--- src/rtl/matrix_storage_pkg.sv ---
// Shared slot-RAM layout constants, writer FSM state type and header packing helpers.
package matrix_storage_pkg;

  localparam int SLOT_BLOCK_SIZE = 1152;
  localparam int HEADER_WORDS    = 4;
  localparam int HDR_DIMS        = 0;
  localparam int HDR_NAME0       = 1;
  localparam int HDR_NAME1       = 2;
  localparam int HDR_CSUM        = 3;

  typedef enum logic [3:0] {
    ST_IDLE,
    ST_INVAL,
    ST_NAME0,
    ST_NAME1,
    ST_DATA,
    ST_CSUM,
    ST_COMMIT,
    ST_DONE,
    ST_ERR
  } slot_wr_state_t;

  function automatic int unsigned slot_base(input logic [2:0]  id,
                                            input int unsigned block_size = SLOT_BLOCK_SIZE);
    return 32'(id) * block_size;
  endfunction

  // First byte lands in the most significant lane.
  function automatic logic [31:0] pack_name4(input logic [7:0] b0, input logic [7:0] b1,
                                             input logic [7:0] b2, input logic [7:0] b3);
    return {b0, b1, b2, b3};
  endfunction

endpackage

--- src/rtl/matrix_slot_writer.sv ---
// Writes one matrix (header + row-major data) into its slot RAM, invalidating hdr0 first and committing it last.
// Optional build macro SLOT_WRITER_CHECKSUM_EN: when defined, hdr3 holds the wrapping sum of all elements; otherwise 0.
module matrix_slot_writer
  import matrix_storage_pkg::*;
#(
  parameter int BLOCK_SIZE = 1152,
  parameter int SLOTS      = 8,
  parameter int DATA_WIDTH = 32,
  parameter int ADDR_WIDTH = 14
) (
  input  logic                  clk,
  input  logic                  rst_n,
  input  logic                  i_write_request,
  output logic                  o_write_ready,
  input  logic [2:0]            i_matrix_id,
  input  logic [7:0]            i_actual_rows,
  input  logic [7:0]            i_actual_cols,
  input  logic [7:0]            i_matrix_name [0:7],
  input  logic [DATA_WIDTH-1:0] i_data_in,
  input  logic                  i_data_valid,
  output logic                  o_writer_ready,
  output logic                  o_write_done,
  output logic                  o_write_error,
  output logic                  o_busy,
  output logic                  o_mem_we,
  output logic [ADDR_WIDTH-1:0] o_mem_addr,
  output logic [DATA_WIDTH-1:0] o_mem_wdata
);

  // state  | meaning
  // IDLE   | wait for request    INVAL | hdr0 <= 0          NAME0/1 | name words
  // DATA   | stream elements     CSUM  | checksum word      COMMIT  | hdr0 <= dims
  // DONE   | done pulse          ERR   | reject pulse

  slot_wr_state_t r_state, w_next;

  logic [7:0]            r_rows, r_cols;
  logic [15:0]           r_total, r_cnt;
  logic [ADDR_WIDTH-1:0] r_base;
  logic [7:0]            r_name [0:7];
  logic                  r_mem_we;
  logic [ADDR_WIDTH-1:0] r_mem_addr;
  logic [DATA_WIDTH-1:0] r_mem_wdata;
  logic [DATA_WIDTH-1:0] w_csum;

  logic [15:0] w_total_in;
  logic        w_reject, w_start, w_accept, w_last;

  assign w_total_in = 16'(i_actual_rows) * 16'(i_actual_cols);
  assign w_reject   = (i_actual_rows == 8'd0) || (i_actual_cols == 8'd0) ||
                      ({29'd0, i_matrix_id} >= 32'(SLOTS)) ||
                      ({16'd0, w_total_in} > 32'(BLOCK_SIZE - HEADER_WORDS));
  assign w_start    = (r_state == ST_IDLE) && i_write_request;

  assign o_writer_ready = (r_state == ST_DATA) && (r_cnt < r_total);
  assign w_accept       = o_writer_ready && i_data_valid;
  assign w_last         = (r_cnt == r_total - 16'd1);

  assign o_write_ready = (r_state == ST_IDLE);
  assign o_busy        = (r_state != ST_IDLE);
  assign o_write_done  = (r_state == ST_DONE);
  assign o_write_error = (r_state == ST_ERR);
  assign o_mem_we      = r_mem_we;
  assign o_mem_addr    = r_mem_addr;
  assign o_mem_wdata   = r_mem_wdata;

  always_ff @(posedge clk or negedge rst_n) begin
    if (!rst_n) r_state <= ST_IDLE;
    else        r_state <= w_next;
  end

  always_comb begin
    w_next = r_state;
    case (r_state)
      ST_IDLE:   if (i_write_request) w_next = w_reject ? ST_ERR : ST_INVAL;
      ST_INVAL:  w_next = ST_NAME0;
      ST_NAME0:  w_next = ST_NAME1;
      ST_NAME1:  w_next = ST_DATA;
      ST_DATA:   if (w_accept && w_last) w_next = ST_CSUM;
      ST_CSUM:   w_next = ST_COMMIT;
      ST_COMMIT: w_next = ST_DONE;
      ST_DONE:   w_next = ST_IDLE;
      ST_ERR:    w_next = ST_IDLE;
      default:   w_next = ST_IDLE;
    endcase
  end

  always_ff @(posedge clk or negedge rst_n) begin
    if (!rst_n) begin
      r_rows  <= '0;
      r_cols  <= '0;
      r_total <= '0;
      r_cnt   <= '0;
      r_base  <= '0;
      r_name  <= '{default: '0};
    end else if (w_start) begin
      r_rows  <= i_actual_rows;
      r_cols  <= i_actual_cols;
      r_total <= w_total_in;
      r_cnt   <= '0;
      r_base  <= ADDR_WIDTH'(slot_base(i_matrix_id, BLOCK_SIZE));
      r_name  <= i_matrix_name;
    end else if (w_accept) begin
      r_cnt <= r_cnt + 16'd1;
    end
  end

`ifdef SLOT_WRITER_CHECKSUM_EN
  logic [DATA_WIDTH-1:0] r_csum;
  always_ff @(posedge clk or negedge rst_n) begin
    if (!rst_n)        r_csum <= '0;
    else if (w_start)  r_csum <= '0;
    else if (w_accept) r_csum <= r_csum + i_data_in;
  end
  assign w_csum = r_csum;
`else
  assign w_csum = '0;
`endif

  // Each state's RAM write is registered, so it appears on the bus one cycle after the state.
  always_ff @(posedge clk or negedge rst_n) begin
    if (!rst_n) begin
      r_mem_we    <= 1'b0;
      r_mem_addr  <= '0;
      r_mem_wdata <= '0;
    end else begin
      r_mem_we <= 1'b0;
      case (r_state)
        ST_INVAL: begin
          r_mem_we    <= 1'b1;
          r_mem_addr  <= r_base + ADDR_WIDTH'(HDR_DIMS);
          r_mem_wdata <= '0;
        end
        ST_NAME0: begin
          r_mem_we    <= 1'b1;
          r_mem_addr  <= r_base + ADDR_WIDTH'(HDR_NAME0);
          r_mem_wdata <= DATA_WIDTH'(pack_name4(r_name[0], r_name[1], r_name[2], r_name[3]));
        end
        ST_NAME1: begin
          r_mem_we    <= 1'b1;
          r_mem_addr  <= r_base + ADDR_WIDTH'(HDR_NAME1);
          r_mem_wdata <= DATA_WIDTH'(pack_name4(r_name[4], r_name[5], r_name[6], r_name[7]));
        end
        ST_DATA: if (w_accept) begin
          r_mem_we    <= 1'b1;
          r_mem_addr  <= r_base + ADDR_WIDTH'(HEADER_WORDS) + ADDR_WIDTH'(r_cnt);
          r_mem_wdata <= i_data_in;
        end
        ST_CSUM: begin
          r_mem_we    <= 1'b1;
          r_mem_addr  <= r_base + ADDR_WIDTH'(HDR_CSUM);
          r_mem_wdata <= w_csum;
        end
        ST_COMMIT: begin
          r_mem_we    <= 1'b1;
          r_mem_addr  <= r_base + ADDR_WIDTH'(HDR_DIMS);
          r_mem_wdata <= DATA_WIDTH'({16'd0, r_rows, r_cols});
        end
        default: ;
      endcase
    end
  end

endmodule

--- config.mk ---
export PLATFORM = ihp-sg13g2
export DESIGN_NAME = matrix_slot_writer
export DESIGN_NICKNAME = d
export VERILOG_FILES = /design/src/rtl/matrix_storage_pkg.sv /design/src/rtl/matrix_slot_writer.sv
export SDC_FILE = /design/constraint.sdc
export NUM_CORES = 1
export LEC_CHECK = 0
export BUFFER_PORTS_ARGS = -buffer_cell sg13g2_buf_1
export CAP_MARGIN = 20
export CORE_ASPECT_RATIO = 0.9
export CORE_MARGIN = 24
export CORE_UTILIZATION = 53
export DETAILED_ROUTE_END_ITERATION = 12
export GPL_TIMING_DRIVEN = 0
export PLACE_DENSITY = 0.78
export SYNTH_ARGS = -nofsm -noshare
export SYNTH_HDL_FRONTEND = slang
export SYNTH_SLANG_ARGS = --single-unit
--- constraint.sdc ---
create_clock -name clk -period 2.5 [get_ports clk]
set_input_delay 0.5 -clock clk [delete_from_list [all_inputs] [get_ports clk]]
set_output_delay 0.5 -clock clk [all_outputs]
set_load 0.005 [all_outputs]
# Word level (Yosys, flattened, before mapping)
# Cells that the tools add are included.
[word_totals]
register_bits = 170
input_bits = 119
wordCells = 71
[classes]
multipliers = 2
muxes = 12
n_lt_le_gt_ge = 2
addsub = 7
n_eq_ne = 12
n_reduce_logical = 19
[op_table]
columns = ["op", "count"]
rows = [
  ["$pmux W32 S5", 1],
  ["$pmux W14 S5", 1],
  ["$mux W16", 2],
  ["$mux W32", 1],
  ["$add A14 B2 Y14 const B", 2],
  ["$pmux W4 S7", 1],
  ["$add A16 B1 Y16 const B", 1],
  ["$eq A16 B16 Y1", 1],
  ["$eq A4 B3 Y1 const B", 4],
  ["$gt A16 B11 Y1 const B", 1],
  ["$logic_not A8 Y1", 2],
  ["$lt A16 B16 Y1", 1],
  ["$mul A8 B8 Y16", 1],
  ["$sub A16 B1 Y16 const B", 1],
  ["$add A14 B1 Y14 const B", 1],
  ["$add A14 B14 Y14", 1],
  ["$add A14 B3 Y14 const B", 1],
  ["$mux W14", 1],
  ["$mux W4", 3],
  ["$reduce_bool A5 Y1", 2],
  ["$eq A4 B2 Y1 const B", 2],
  ["$mul A3 B4 Y7 const B", 1],
  ["$reduce_and A2 Y1", 3],
  ["$reduce_or A5 Y1", 1],
  ["12 further kinds", 18],
]

# Longest topological paths before layout
# Gate-level depths: netlist of run 1.
[logic_depth]
ltp_word = 6
depth_mapped = 18
mapped_depth_nobuf = 14

# Worst setup path before layout of run 1
# Ideal clock, no wire load.
[synth_timing]
kind = "in2reg"
from = "in i_actual_cols[5]"
to = "reg r_state[0]"
setup_time_ns = 0.117
cell_stages = 16
n_path_buf = 2
slack_ns = -0.172
t_arrival_ns = 2.555
required_ns = 2.383
cell_sequence = "buf_2 and2_1 buf_2 a22oi_1 nor2b_1 xnor2_1 o21ai_1 xnor2_1 nand3_1 and2_1 a221oi_1 nor3_1 a221oi_1 xnor2_1 nor4_1 a21o_1"
[synth_via]
elab_chain_len = 6
word_cells_on_any_way = 8
cone_classes = "mul (1); order compare (1); mux (3); reduce/logical (3)"
[synth_lines]
columns = ["item", "line", "source"]
rows = [
  ["from (decl)", "matrix_slot_writer.sv:17", "input logic [7:0] i_actual_cols,"],
  ["$mul A8 B8 Y16 / $logic_not A8 Y1 (equally long branches)", "matrix_slot_writer.sv:49, matrix_slot_writer.sv:50", ""],
  ["$gt A16 B11 Y1 / $logic_or A1 B1 Y1 (equally long branches)", "matrix_slot_writer.sv:52, matrix_slot_writer.sv:50", ""],
  ["$logic_or A1 B1 Y1 *", "matrix_slot_writer.sv:51", "({29'd0, i_matrix_id} >= 32'(SLOTS)) ||"],
  ["$mux W4 * (2 in a row)", "matrix_slot_writer.sv:75", "ST_IDLE: if (i_write_request) w_next = w_reject ? ST_ERR : ST_INVAL;"],
  ["$pmux W4 S7 *", "matrix_slot_writer.sv:74", "case (r_state)"],
  ["to (signal assigned)", "matrix_slot_writer.sv:69", "else r_state <= w_next;"],
  ["to (decl)", "matrix_slot_writer.sv:35", "slot_wr_state_t r_state, w_next;"],
]
# Every way passes the cells marked *; elsewhere a longest branch is shown, timed or not. The select of a mux whose other input is x is not followed.
# A chain may end at the register's enable or synchronous reset.

# Worst setup path after layout of run 1
[layout_timing]
from = "in i_actual_rows[2]"
to = "reg r_state[0]"
[layout_via]
elab_chain_len = 6
word_cells_on_any_way = 8
cone_classes = "mul (1); order compare (1); mux (3); reduce/logical (3)"
[layout_lines]
columns = ["item", "line", "source"]
rows = [
  ["from (decl)", "matrix_slot_writer.sv:16", "input logic [7:0] i_actual_rows,"],
  ["$mul A8 B8 Y16 / $logic_not A8 Y1 (equally long branches)", "matrix_slot_writer.sv:49, matrix_slot_writer.sv:50", ""],
  ["$gt A16 B11 Y1 / $logic_or A1 B1 Y1 (equally long branches)", "matrix_slot_writer.sv:52, matrix_slot_writer.sv:50", ""],
  ["$logic_or A1 B1 Y1 *", "matrix_slot_writer.sv:51", ""],
  ["$mux W4 * (2 in a row)", "matrix_slot_writer.sv:75", ""],
  ["$pmux W4 S7 *", "matrix_slot_writer.sv:74", ""],
]
# Marks and branches as above.

==> impl_metrics.prom, run 1 <==
# TYPE chip_impl_metric gauge
chip_impl_info{name="critical_path.endpoint_type",value="flop"} 1
chip_impl_metric{name="static-leakage-power",unit="nW"} 918.8
chip_impl_metric{name="cts_max_path_buffers",unit=""} 3
chip_impl_info{name="failed_checks",value="max-fanout violations, negative setup slack"} 1
chip_impl_metric{name="post_layout_net_count",unit=""} 1883
chip_impl_metric{name="num_rows",unit=""} 48
chip_impl_metric{name="maxCapViolations",unit=""} 0
chip_impl_metric{name="floorplan.die.width",unit="µm"} 253.3
chip_impl_metric{name="drt_antenna_net_count",unit=""} 0
chip_impl_metric{name="post_dp_cell_area",unit="µm²"} 22050
chip_impl_metric{name="finalWirelength",unit="µm"} 52260
chip_impl_metric{name="layout.cells.non_filler",unit=""} 1768
chip_impl_info{name="start_kind",value="input pin"} 1
chip_impl_metric{name="number_of_hold_buffers_added_after_cts",unit=""} 0
chip_impl_info{name="synthTopCellsByArea",value="dfrbpq_1, mux2_1, xnor2_1, nand2_1, o21ai_1"} 1
chip_impl_metric{name="utilization",unit="%"} 69.32
chip_impl_metric{name="skew",unit="ns"} 0.01029
chip_impl_metric{name="vias_per_cell",unit=""} 6.530
chip_impl_metric{name="powerDensity",unit="nW/µm²"} 498.4
chip_impl_metric{name="floorplan.die.height",unit="µm"} 232.7
chip_impl_info{name="leading_cell_type_by_number_of_instances_after_synthesis",value="dfrbpq_1"} 1
chip_impl_info{name="synth_top_cells_by_count",value="dfrbpq_1, nand2_1, o21ai_1, buf_1, xnor2_1"} 1
chip_impl_metric{name="cts-buffers-inserted",unit=""} 49
chip_impl_info{name="criticalPathCategory",value="in -> reg"} 1
chip_impl_metric{name="design.portCount",unit=""} 171
chip_impl_metric{name="insertedDiodeCount",unit=""} 0
chip_impl_metric{name="tightest_slew",unit="ns"} 0.3155
chip_impl_metric{name="initial_core_util",unit="%"} 54.04
chip_impl_metric{name="well_tap_count",unit=""} 0
chip_impl_metric{name="post-route-min-period",unit="ns"} 2.689
chip_impl_info{name="run_status",value="finished, violations left"} 1
chip_impl_metric{name="htree_num_levels",unit=""} 5
chip_impl_info{name="yosys_most_used_dff",value="dfrbpq_1"} 1
chip_impl_metric{name="tritoncts_num_sinks",unit=""} 166
chip_impl_metric{name="clock_insertion_delay_at_the_later_pin_of_the_skew_report",unit="ns"} 0.37
chip_impl_metric{name="fill_cells",unit=""} 1685
chip_impl_metric{name="grt_first_pass_wirelength",unit="µm"} 77980
chip_impl_metric{name="area_growth_syn_to_layout",unit="%"} 28.28
chip_impl_metric{name="antenna_found_initial",unit=""} 0
chip_impl_metric{name="via_count",unit=""} 11550
chip_impl_info{name="worstHoldPathType",value="reg -> reg"} 1
chip_impl_metric{name="post-place-cells",unit=""} 1565
chip_impl_metric{name="cts.clk_slew.worst_paths",unit="ns"} 0.03
chip_impl_metric{name="yosys.area.top_type_share",unit="%"} 40.47
chip_impl_metric{name="hpwl",unit="µm"} 38770
chip_impl_info{name="rsz0062_at_grt",value="yes"} 1
chip_impl_metric{name="fmaxAchievable",unit="MHz"} 371.8
chip_impl_info{name="synth_area_leader",value="dfrbpq_1"} 1
chip_impl_metric{name="timing.critical_path.required",unit="ns"} 2.75
chip_impl_metric{name="routed_wire_length_per_instance",unit="µm"} 29.56
chip_impl_metric{name="postLayoutCellArea",unit="µm²"} 25780
chip_impl_metric{name="max_fanout_violation_count",unit=""} 1
chip_impl_metric{name="globalRouteOverflowTotal",unit=""} 0
chip_impl_metric{name="grt_pass1_vias",unit=""} 10950
chip_impl_metric{name="ir_worst_vdd",unit="µV"} 15710
chip_impl_metric{name="synthesis.area_per_instance",unit="µm²"} 15.35
chip_impl_metric{name="hold_viol_final",unit=""} 0
chip_impl_metric{name="final_max_slew_viol_count",unit=""} 0
chip_impl_metric{name="post_synth_inst_count",unit=""} 1309
chip_impl_metric{name="first_pass_iters",unit=""} 5
chip_impl_metric{name="ys.warnings.count",unit=""} 1
chip_impl_info{name="cts_tree",value="built"} 1
chip_impl_metric{name="gp_congestion",unit=""} 0.5924
chip_impl_metric{name="ys_seq_area_share",unit="%"} 40.47
chip_impl_metric{name="worst_slew_margin_rel",unit="%"} 87.42
chip_impl_metric{name="io_buf_count",unit=""} 156
chip_impl_metric{name="timing.critical_path.arrival",unit="ns"} 2.94
chip_impl_metric{name="grt_start_max_net_pins",unit=""} 17
chip_impl_metric{name="synth.distinct_cells",unit=""} 32
chip_impl_metric{name="ys_seq_elements",unit=""} 166
chip_impl_metric{name="layout_setup_ws",unit="ns"} -0.1893
chip_impl_metric{name="synth_area",unit="µm²"} 20100
chip_impl_metric{name="timing.final.setup_violations",unit=""} 8
chip_impl_metric{name="fp.coreArea",unit="µm²"} 37190
chip_impl_metric{name="synth_nets",unit=""} 1428
chip_impl_metric{name="grt_usage",unit="%"} 11.19
chip_impl_metric{name="detail_route.drc_violations",unit=""} 0
chip_impl_metric{name="critPathMaxFanout",unit=""} 8
chip_impl_metric{name="timing.final.crit_share",unit="%"} 107.6
chip_impl_metric{name="fp.dieArea",unit="µm²"} 58940
chip_impl_metric{name="dr.first_iter.drc_count",unit=""} 928
chip_impl_metric{name="layout-drive-gt1-share",unit="%"} 10.58
chip_impl_info{name="clock-root-buffer",value="buf_8"} 1
==> worst paths after layout <==
kind                                               endpoint  cells past startpoint  slack (ns)                       from
worst min-delay path              o_mem_addr[8]$_DFFE_PN0P_                      2        0.28  o_mem_addr[8]$_DFFE_PN0P_
max in group asynchronous       o_mem_wdata[21]$_DFFE_PN0P_                      5        1.15                      rst_n
min in group asynchronous            r_total[5]$_DFFE_PN0P_                      2        0.60                      rst_n
worst max register to register       r_state[0]$_DFFE_PN0P_                     15       -0.02     r_total[1]$_DFFE_PN0P_
worst min register to register    o_mem_addr[8]$_DFFE_PN0P_                      2        0.28  o_mem_addr[8]$_DFFE_PN0P_
worst max-delay path                 r_state[0]$_DFFE_PN0P_                     22       -0.19           i_actual_rows[2]
==> registers in the layout, summed over array words and instances, names as in the netlist <==
signal       cells
o_mem_we         1
r_cnt           16
o_mem_wdata     32
r_name          64
r_state          4
o_mem_addr      14
r_rows           8
r_total         16
r_cols           8
r_base           3
==> stage by stage <==
stage	total power, W	TNS (ns)	hold WS, ns	worst slack, ns
finish	0.01285	-1.153	0.2806	-0.1893
CTS	0.01261	-0.03875	0.2622	-0.02903
global route	0.01344	-2.721	0.2594	-0.3605
global placement	0.009174	-338.01	0.2702	-2.080
floorplan	0.008164	-0.3648	0.2630	-0.1140
detailed placement	0.009481	-19.15	0.2756	-0.9772
==> critical path, cell delays in order <==
cell and delay (ns):
buf_16 0.05, buf_16 0.07, buf_16 0.07, buf_16 0.07, nand4_1 0.10, o21ai_1 0.07, buf_2 0.12, xor2_1 0.15
nand3_1 0.17, buf_1 0.11, nand4_1 0.05, nand4_1 0.15, xnor2_1 0.14, a221oi_1 0.15, buf_2 0.13, buf_1 0.07
and2_2 0.12, nor3_2 0.04, a221oi_1 0.17, xnor2_1 0.18, nor4_2 0.14, a21o_1 0.12
==> what timing repair did <==
item | 4_1_cts | 5_1_grt
endpoints found under the hold margin | 0 | 0
resized for setup | 101 | 68
setup buffers | 121 | 39
endpoints found under the setup margin | 58 | 59
pin swaps | 69 | 52
==> cell usage in the layout (no fill, tap or decap), drive strengths merged <==
| master | n |
|---|---|
| buf | 572 |
| dfrbpq | 166 |
| nand2 | 166 |
| o21ai | 106 |
| xnor2 | 91 |
| mux2 | 89 |
| nor2 | 73 |
| a21oi | 65 |
| a22oi | 59 |
| a21o | 52 |
| inv | 51 |
| and2 | 43 |
| xor2 | 38 |
| nand3 | 29 |
| a221oi | 26 |
| nor2b | 24 |
| nand4 | 22 |
| nor3 | 19 |
| nand2b | 18 |
| or2 | 14 |
| nor4 | 12 |
| and3 | 10 |
| nand3b | 8 |
| or3 | 7 |
| or4 | 4 |
| and4 | 4 |
==> metal layers <==
layer   track usage (%)  part of all wire (%)  vias up  wire [µm]
Metal5                0                  0.10        -         52
Metal4           0.2425                   6.9        6       3622
Metal3            17.48                    43      578      22610
Metal2            28.21                    50     5391      25970
Metal1                -                     -     5570          -
==> report_power, final <==
part           internal (W)  switching, W
Sequential          0.00514      0.000391
Clock               0.00190      0.000893
Combinational       0.00207       0.00245
Total               0.00911       0.00373
==> cells by family (layout without fill, tap and decap cells) <==
family	Yosys count	in the layout	synth area share [%]
DFF	166	166	40.47
and+or+nand+nor	453	453	19.32
buffers and inverters	164	623	6.781
AOI/OAI and AO/OA	308	308	16.07
xor gates and xnor gates	129	129	9.318
muxes	89	89	8.036
==> layout make-up <==
| type | instances | area (µm²) | area share [%] |
|---|---|---|---|
| timing repair buffer | 410 | 3654 | 14.18 |
| sequential | 166 | 8134 | 31.55 |
| buffer | 113 | 1415 | 5.490 |
| clock inverter | 6 | 32.66 | 0.1267 |
| inverter | 45 | 244.9 | 0.9502 |
| clock buffer | 49 | 1504 | 5.835 |
| multi-input combinational | 979 | 10790 | 41.87 |
Note: power is estimated with default switching activity, not from simulation.
==> run 2: changes to the inputs <==
--- a/config.mk
+++ b/config.mk
@@ -5,14 +5,14 @@
 export SDC_FILE = /design/constraint.sdc
 export NUM_CORES = 1
 export LEC_CHECK = 0
+export ABC_AREA = 1
 export BUFFER_PORTS_ARGS = -buffer_cell sg13g2_buf_1
 export CAP_MARGIN = 20
 export CORE_ASPECT_RATIO = 0.9
 export CORE_MARGIN = 24
 export CORE_UTILIZATION = 53
 export DETAILED_ROUTE_END_ITERATION = 12
-export GPL_TIMING_DRIVEN = 0
-export PLACE_DENSITY = 0.78
+export PLACE_DENSITY = 0.79
 export SYNTH_ARGS = -nofsm -noshare
 export SYNTH_HDL_FRONTEND = slang
 export SYNTH_SLANG_ARGS = --single-unit
==> impl_metrics.prom, run 2 <==
# TYPE chip_impl_metric gauge
chip_impl_metric{name="fill_cells",unit=""} 1605
chip_impl_metric{name="tightest_slew",unit="ns"} 0.3642
chip_impl_metric{name="fmaxAchievable",unit="MHz"} 384.4
chip_impl_metric{name="largest_register_ff_count",unit=""} 64
chip_impl_info{name="start_kind",value="input pin"} 1
chip_impl_metric{name="post_dp_cell_area",unit="µm²"} 21790
chip_impl_metric{name="static-leakage-power",unit="nW"} 832.8
chip_impl_metric{name="num_rows",unit=""} 46
chip_impl_metric{name="globalRouteOverflowTotal",unit=""} 0
chip_impl_metric{name="intPower",unit="W"} 0.009269
chip_impl_metric{name="floorplan.die.width",unit="µm"} 247.8
chip_impl_metric{name="fin_hold_ws",unit="ns"} 0.3008
chip_impl_info{name="failed_checks",value="max-fanout violations, negative setup slack"} 1
chip_impl_metric{name="io_buf_count",unit=""} 170
chip_impl_metric{name="vias_per_cell",unit=""} 5.886
chip_impl_metric{name="timing.critical_path.required",unit="ns"} 2.74
chip_impl_metric{name="part_of_the_power_in_the_clock_network",unit="%"} 21.6
chip_impl_metric{name="maxCapViolations",unit=""} 0
chip_impl_metric{name="ys_seq_area_share",unit="%"} 42.73
chip_impl_metric{name="hold_viol_final",unit=""} 0
chip_impl_info{name="synth_area_leader",value="dfrbpq_1"} 1
chip_impl_metric{name="fp.coreArea",unit="µm²"} 34720
chip_impl_info{name="synth_top_cells_by_count",value="nand2_1, dfrbpq_1, nor2_1, inv_1, a21oi_1"} 1
chip_impl_metric{name="well_tap_count",unit=""} 0
chip_impl_metric{name="tritoncts_num_sinks",unit=""} 166
chip_impl_metric{name="powerDensity",unit="nW/µm²"} 538.0
chip_impl_info{name="clock-root-buffer",value="buf_8"} 1
chip_impl_info{name="criticalPathCategory",value="in -> reg"} 1
chip_impl_info{name="cts_tree",value="built"} 1
chip_impl_info{name="regToRegStartpoint",value="r_cnt[1]$_DFFE_PN0P_"} 1
chip_impl_metric{name="number_of_hold_buffers_added_after_cts",unit=""} 0
chip_impl_info{name="mostFrequentLayoutCells",value="buf_1, nand2_1, dfrbpq_1"} 1
chip_impl_metric{name="ys.warnings.count",unit=""} 1
chip_impl_metric{name="grt_start_max_net_pins",unit=""} 17
chip_impl_metric{name="timing.final.crit_share",unit="%"} 104.1
chip_impl_metric{name="critPathMaxFanout",unit=""} 5
chip_impl_metric{name="postLayoutCellArea",unit="µm²"} 24230
chip_impl_metric{name="post_synth_inst_count",unit=""} 1336
chip_impl_info{name="leading_cell_type_by_number_of_instances_after_synthesis",value="nand2_1"} 1
chip_impl_metric{name="placement.setup.worst_slack",unit="ns"} -0.5388
chip_impl_metric{name="worst_slew_margin_rel",unit="%"} 85.47
chip_impl_metric{name="antenna_found_initial",unit=""} 0
chip_impl_metric{name="floorplan.die.height",unit="µm"} 227.8
chip_impl_metric{name="max_fanout_violation_count",unit=""} 1
chip_impl_metric{name="dr.first_iter.drc_count",unit=""} 620
chip_impl_metric{name="swShare",unit="%"} 28.88
chip_impl_metric{name="design.portCount",unit=""} 171
chip_impl_metric{name="area_growth_syn_to_layout",unit="%"} 27.29
chip_impl_metric{name="yosys.area.top_type_share",unit="%"} 42.73
chip_impl_metric{name="synth.distinct_cells",unit=""} 29
chip_impl_metric{name="finalWirelength",unit="µm"} 46300
chip_impl_info{name="run_status",value="finished, violations left"} 1
chip_impl_metric{name="portion_of_total_power_attributed_to_combinational_logic",unit="%"} 34.0
chip_impl_metric{name="timing.critical_path.arrival",unit="ns"} 2.84
chip_impl_metric{name="synth_area",unit="µm²"} 19030
chip_impl_metric{name="insertedDiodeCount",unit=""} 0
chip_impl_info{name="largest_register",value="r_name"} 1
chip_impl_metric{name="htree_num_levels",unit=""} 5
chip_impl_info{name="timing.hold.worst.start",value="o_mem_addr[3]$_DFFE_PN0P_"} 1
chip_impl_info{name="worstHoldPathType",value="reg -> reg"} 1
chip_impl_metric{name="post_layout_net_count",unit=""} 1956
chip_impl_metric{name="clock_insertion_delay_at_the_later_pin_of_the_skew_report",unit="ns"} 0.37
chip_impl_metric{name="synth_nets",unit=""} 1455
chip_impl_metric{name="first_pass_iters",unit=""} 5
chip_impl_info{name="synthTopCellsByArea",value="dfrbpq_1, nand2_1, mux2_1, nor2_1, a21oi_1"} 1
chip_impl_metric{name="initial_core_util",unit="%"} 54.82
chip_impl_metric{name="fin_tns_setup",unit="ns"} -0.2479
chip_impl_metric{name="synthesis.area_per_instance",unit="µm²"} 14.25
chip_impl_metric{name="layout_setup_ws",unit="ns"} -0.1013
chip_impl_metric{name="routed_wire_length_per_instance",unit="µm"} 25.15
chip_impl_metric{name="seq_power_share",unit="%"} 44.4
chip_impl_metric{name="ys_seq_elements",unit=""} 166
chip_impl_metric{name="cts-buffers-inserted",unit=""} 49
chip_impl_metric{name="fp.dieArea",unit="µm²"} 56440
chip_impl_metric{name="layout-drive-gt1-share",unit="%"} 10.43
chip_impl_metric{name="via_count",unit=""} 10840
chip_impl_info{name="critical_path.endpoint_type",value="flop"} 1
chip_impl_metric{name="final_max_slew_viol_count",unit=""} 0
chip_impl_metric{name="grt_pass1_vias",unit=""} 10550
chip_impl_metric{name="hpwl",unit="µm"} 34580
chip_impl_metric{name="ir_worst_vdd",unit="µV"} 17590
chip_impl_metric{name="cts.clk_slew.worst_paths",unit="ns"} 0.03
chip_impl_metric{name="skew",unit="ns"} 0.01482
chip_impl_metric{name="cts_max_path_buffers",unit=""} 3
chip_impl_info{name="layout.cells.most_common",value="buf_1"} 1
chip_impl_metric{name="detail_route.drc_violations",unit=""} 0
chip_impl_metric{name="p_sw",unit="W"} 0.003765
chip_impl_info{name="rsz0062_at_grt",value="yes"} 1
chip_impl_metric{name="drt_antenna_net_count",unit=""} 0
chip_impl_info{name="yosys_most_used_dff",value="dfrbpq_1"} 1
chip_impl_info{name="crit_path_start",value="i_actual_cols[3]"} 1
chip_impl_metric{name="timing.final.setup_violations",unit=""} 3
chip_impl_metric{name="multi_input_area",unit="µm²"} 9618
chip_impl_metric{name="post-route-min-period",unit="ns"} 2.601
chip_impl_metric{name="grt_usage",unit="%"} 10.55
chip_impl_metric{name="final-seq-area",unit="µm²"} 8132
chip_impl_metric{name="grt_first_pass_wirelength",unit="µm"} 70660
chip_impl_metric{name="gp_congestion",unit=""} 0.6063
[run 2: cell types whose count changed after synthesis, sizes merged, moves of 15 or more]
cell	previous run	this run
nand4	22	2
and2	43	14
a21oi	65	104
a21o	52	5
buf	119	67
nor2b	24	39
xnor2	91	48
nand2	166	252
inv	45	149
nor2	73	156
o21ai	106	39
nand3	29	79
a22oi	59	35
[run 2: area by class of cell]
class / instances / share of cell area (%)
multi-input combinational: 954 / 39.70
sequential: 166 / 33.56
timing repair buffer: 517 / 17.04
clock buffer: 49 / 6.208
inverter: 149 / 3.362
clock inverter: 6 / 0.1348
[run 2: repair_timing]
action,in CTS,in global routing
resized for setup,39,70
setup buffers,41,18
hold endpoints to repair,0,0
pin swaps,35,59
endpoints found under the setup margin,4,19
[run 2: path summary, 6_finish.rpt]
check | end | slack [ns] | cells past startpoint
worst max-delay path | r_state[0]$_DFFE_PN0P_ | -0.10 | 27
worst min-delay path | o_mem_addr[3]$_DFFE_PN0P_ | 0.30 | 2
worst max register to register | r_cnt[8]$_DFFE_PN0P_ | 0.22 | 22
worst min register to register | o_mem_addr[3]$_DFFE_PN0P_ | 0.30 | 2
max in group asynchronous | o_mem_wdata[11]$_DFFE_PN0P_ | 1.45 | 5
min in group asynchronous | o_mem_we$_DFF_PN0_ | 0.40 | 1
[run 2: metrics by stage]
step / instances / utilization (%) / power (W)
global route: 1841 / 69.78 / 0.01368
CTS: 1823 / 68.57 / 0.01284
detailed placement: 1727 / 62.75 / 0.009786
floorplan: 1336 / - / 0.008341
finish: 1841 / 69.78 / 0.01304
global placement: 1727 / 62.75 / 0.009632
[run 2: kinds of logic after synthesis]
kind of cell / after synthesis / share of synthesized area (%)
DFF: 166 / 42.73
muxes: 83 / 7.912
and+or+nand+nor: 594 / 24.90
AOI/OAI and AO/OA: 203 / 10.67
xor gates and xnor gates: 74 / 5.643
buffers and inverters: 216 / 8.150
[run 2: per-layer routing]
layer   up-vias  GRT usage (%)  wire length (µm)
Metal4        4         0.4636              2482
Metal1     5499              -                 -
Metal3      393          16.49             20360
Metal5        -              0                11
Metal2     4941          26.37             23450
[run 2: power by group through the flow]
stage	combinational (W)	sequential (W)	clock [W]
3_5_place_dp	0.00400	0.00579	0
3_3_place_gp	0.00388	0.00575	0
2_1_floorplan	0.00270	0.00564	0
4_1_cts	0.00426	0.00578	0.00280
5_1_grt	0.00487	0.00587	0.00294
6_report	0.00443	0.00579	0.00281
[run 2: critical path, cell delays in order]
cell and delay (ns):
buf_16 0.05, buf_1 0.09, nand2_2 0.08, nand2_1 0.05, o21ai_1 0.06, xnor2_1 0.15
buf_1 0.10, a21oi_2 0.10, nand3_1 0.13, nand2_1 0.08, nand2_1 0.08, nand2_1 0.06
nand2_1 0.07, nand2_1 0.06, nand2_2 0.07, o21ai_1 0.09, xor2_1 0.18, buf_2 0.12
nand2_2 0.05, nand2_2 0.04, nand2_2 0.05, xnor2_1 0.11, nor2b_2 0.14, nand3_1 0.10
nor2b_2 0.07, nand3_1 0.08, a21oi_1 0.08
==> run 3: changes to the inputs <==
--- a/config.mk
+++ b/config.mk
@@ -6,7 +6,7 @@
 export NUM_CORES = 1
 export LEC_CHECK = 0
 export ABC_AREA = 1
-export BUFFER_PORTS_ARGS = -buffer_cell sg13g2_buf_1
+export BUFFER_PORTS_ARGS = -buffer_cell sg13g2_buf_2
 export CAP_MARGIN = 20
 export CORE_ASPECT_RATIO = 0.9
 export CORE_MARGIN = 24
==> impl_metrics.prom, run 3 (synthesis gave the netlist of run 2 again) <==
# TYPE chip_impl_metric gauge
chip_impl_metric{name="largest_register_ff_count",unit=""} 64
chip_impl_metric{name="timing.critical_path.arrival",unit="ns"} 2.86
chip_impl_metric{name="insertedDiodeCount",unit=""} 0
chip_impl_metric{name="tritoncts_num_sinks",unit=""} 166
chip_impl_metric{name="grt_first_pass_wirelength",unit="µm"} 70730
chip_impl_metric{name="detail_route.drc_violations",unit=""} 0
chip_impl_info{name="cts_tree",value="built"} 1
chip_impl_metric{name="critPathMaxFanout",unit=""} 6
chip_impl_metric{name="fin_total_pwr",unit="W"} 0.01307
chip_impl_info{name="clock-root-buffer",value="buf_8"} 1
chip_impl_metric{name="gp_congestion",unit=""} 0.6090
chip_impl_metric{name="routed_wire_length_per_instance",unit="µm"} 26.13
chip_impl_metric{name="antenna_found_initial",unit=""} 0
chip_impl_metric{name="fmaxAchievable",unit="MHz"} 381.2
chip_impl_metric{name="utilization",unit="%"} 70.07
chip_impl_metric{name="cts_max_path_buffers",unit=""} 3
chip_impl_metric{name="cts.clk_slew.worst_paths",unit="ns"} 0.03
chip_impl_metric{name="area_growth_syn_to_layout",unit="%"} 27.80
chip_impl_info{name="timing.hold.worst.start",value="o_mem_addr[6]$_DFFE_PN0P_"} 1
chip_impl_metric{name="io_buf_count",unit=""} 170
chip_impl_metric{name="intPower",unit="W"} 0.009276
chip_impl_metric{name="r2r_slack",unit="ns"} 0.16
chip_impl_metric{name="portion_of_total_power_attributed_to_combinational_logic",unit="%"} 34.1
chip_impl_metric{name="grt_usage",unit="%"} 10.54
chip_impl_metric{name="p_sw",unit="W"} 0.003791
chip_impl_metric{name="final-seq-area",unit="µm²"} 8134
chip_impl_metric{name="floorplan.die.height",unit="µm"} 227.8
chip_impl_metric{name="globalRouteOverflowTotal",unit=""} 0
chip_impl_metric{name="seq_power_share",unit="%"} 44.5
chip_impl_metric{name="worstRegToRegCells",unit=""} 19
chip_impl_info{name="criticalPathCategory",value="in -> reg"} 1
chip_impl_metric{name="static-leakage-power",unit="nW"} 833.6
chip_impl_info{name="crit_path_start",value="i_actual_cols[5]"} 1
chip_impl_metric{name="post_layout_net_count",unit=""} 1916
chip_impl_info{name="endpoint_of_the_worst_slack_reg_to_reg_timing_path",value="o_mem_addr[1]$_DFFE_PN0P_"} 1
chip_impl_metric{name="ir_worst_vdd",unit="µV"} 20580
chip_impl_metric{name="floorplan.die.width",unit="µm"} 247.8
chip_impl_metric{name="hpwl",unit="µm"} 35080
chip_impl_metric{name="final_max_slew_viol_count",unit=""} 0
chip_impl_info{name="rsz0062_at_grt",value="yes"} 1
chip_impl_metric{name="number_of_hold_buffers_added_after_cts",unit=""} 0
chip_impl_metric{name="htree_num_levels",unit=""} 5
chip_impl_metric{name="clock_insertion_delay_at_the_later_pin_of_the_skew_report",unit="ns"} 0.37
chip_impl_metric{name="tightest_slew",unit="ns"} 0.4607
chip_impl_metric{name="well_tap_count",unit=""} 0
chip_impl_metric{name="maxCapViolations",unit=""} 0
chip_impl_metric{name="max_fanout_violation_count",unit=""} 1
chip_impl_metric{name="fill_cells",unit=""} 1594
chip_impl_metric{name="drt_antenna_net_count",unit=""} 0
chip_impl_metric{name="timing.final.setup_violations",unit=""} 3
chip_impl_metric{name="initial_core_util",unit="%"} 54.82
chip_impl_info{name="worstHoldPathType",value="reg -> reg"} 1
chip_impl_metric{name="postLayoutCellArea",unit="µm²"} 24330
chip_impl_metric{name="finalWirelength",unit="µm"} 47050
chip_impl_metric{name="num_rows",unit=""} 46
chip_impl_metric{name="grt_start_max_net_pins",unit=""} 17
chip_impl_info{name="failed_checks",value="max-fanout violations, negative setup slack"} 1
chip_impl_info{name="regToRegStartpoint",value="r_cnt[2]$_DFFE_PN0P_"} 1
chip_impl_metric{name="skew",unit="ns"} 0.008579
chip_impl_info{name="worst_setup_path_endpoint",value="r_state[0]$_DFFE_PN0P_"} 1
chip_impl_metric{name="fp.coreArea",unit="µm²"} 34720
chip_impl_metric{name="multi_input_area",unit="µm²"} 9671
chip_impl_metric{name="dr.first_iter.drc_count",unit=""} 634
chip_impl_metric{name="layout_setup_ws",unit="ns"} -0.1235
chip_impl_info{name="start_kind",value="input pin"} 1
chip_impl_info{name="layout.cells.most_common",value="buf_1"} 1
chip_impl_info{name="largest_register",value="r_name"} 1
chip_impl_metric{name="timing.final.crit_share",unit="%"} 104.9
chip_impl_metric{name="cts-buffers-inserted",unit=""} 49
chip_impl_metric{name="fin_tns_setup",unit="ns"} -0.2379
chip_impl_metric{name="grt_pass1_vias",unit=""} 10350
chip_impl_metric{name="vias_per_cell",unit=""} 5.941
chip_impl_metric{name="timing.critical_path.required",unit="ns"} 2.74
chip_impl_info{name="mostFrequentLayoutCells",value="buf_1, nand2_1, buf_2"} 1
chip_impl_metric{name="first_pass_iters",unit=""} 7
chip_impl_metric{name="hold_viol_final",unit=""} 0
chip_impl_metric{name="part_of_the_power_in_the_clock_network",unit="%"} 21.4
chip_impl_metric{name="design.portCount",unit=""} 171
chip_impl_metric{name="via_count",unit=""} 10700
chip_impl_metric{name="post_dp_cell_area",unit="µm²"} 21830
chip_impl_metric{name="worst_slew_margin_rel",unit="%"} 81.63
chip_impl_metric{name="post-route-min-period",unit="ns"} 2.624
chip_impl_metric{name="fp.dieArea",unit="µm²"} 56440
chip_impl_metric{name="powerDensity",unit="nW/µm²"} 537.2
chip_impl_info{name="run_status",value="finished, violations left"} 1
chip_impl_info{name="critical_path.endpoint_type",value="flop"} 1
chip_impl_metric{name="swShare",unit="%"} 29.01
chip_impl_metric{name="layout-drive-gt1-share",unit="%"} 19.54
run 3: cell types whose count changed in the layout (fill, tap and decap cells not counted), sizes merged:
| cell | previous run | this run |
|---|---|---|
| buf | 566 | 526 |
run 3: worst min-delay path by stage:
| stage | to | slack, ns | depth (start not counted) |
|---|---|---|---|
| after floorplan | r_total[9]$_DFFE_PN0P_ | 0.28 | 2 |
| after global routing | r_name[51]$_DFFE_PN0P_ | 0.30 | 2 |
| after CTS | r_base[12]$_DFFE_PN0P_ | 0.30 | 3 |
| after global placement | o_mem_wdata[31]$_DFFE_PN0P_ | 0.29 | 2 |
| after detailed placement | o_mem_addr[6]$_DFFE_PN0P_ | 0.29 | 2 |
| final | o_mem_addr[6]$_DFFE_PN0P_ | 0.30 | 2 |
run 3: layer usage:
metal	track usage, %	wire length, µm	vias to the layer above
Metal3	16.23	20190	393
Metal1	-	-	5413
Metal2	26.81	24370	4889
Metal4	0.1777	2327	4
Metal5	0.1280	162	-
run 3: timing repair:
item,4_1_cts,5_1_grt
pin swaps,30,79
setup buffers,22,26
resized for setup,28,98
setup endpoints to repair,1,21
run 3: stage by stage:
stage | setup WS [ns] | cells | hold slack, ns
final | -0.1235 | 1801 | 0.2961
after global routing | -0.2997 | 1801 | 0.3015
after CTS | 0.001507 | 1779 | 0.2985
after detailed placement | -0.4569 | 1702 | 0.2941
after global placement | -0.3782 | 1702 | 0.2917
after floorplan | -0.08300 | 1336 | 0.2814
run 3: power groups by stage:
stage	Combinational, W	Clock (W)	Sequential (W)
after global routing	0.00489	0.00291	0.00590
after detailed placement	0.00402	0	0.00580
after floorplan	0.00270	0	0.00564
after global placement	0.00388	0	0.00577
final	0.00445	0.00280	0.00581
after CTS	0.00423	0.00279	0.00580
run 3: area by class of cell:
cell class,count,share of cell area (%)
Inverter,149,3.371
Timing Repair Buffer,477,17.12
Clock buffer,49,6.183
Sequential cell,166,33.44
Multi-Input combinational cell,954,39.75
Clock inverter,6,0.1342
run 3: critical path, cell delays in order:
cell and delay, ns:
buf_2 0.09, nand2_1 0.08, inv_1 0.06, nand3_1 0.16, nand2_1 0.07, nand2_1 0.07
nand2_1 0.05, nand2_2 0.07, and2_1 0.09, xnor2_1 0.12, xnor2_1 0.15, xnor2_1 0.16
xnor2_1 0.19, xor2_1 0.20, nand3_1 0.14, nand2_2 0.08, nand2_2 0.06, nand2_2 0.04
nand3_1 0.11, nand2_1 0.08, nand3_1 0.09, nand2_2 0.06, nand3_1 0.07, a21oi_1 0.07
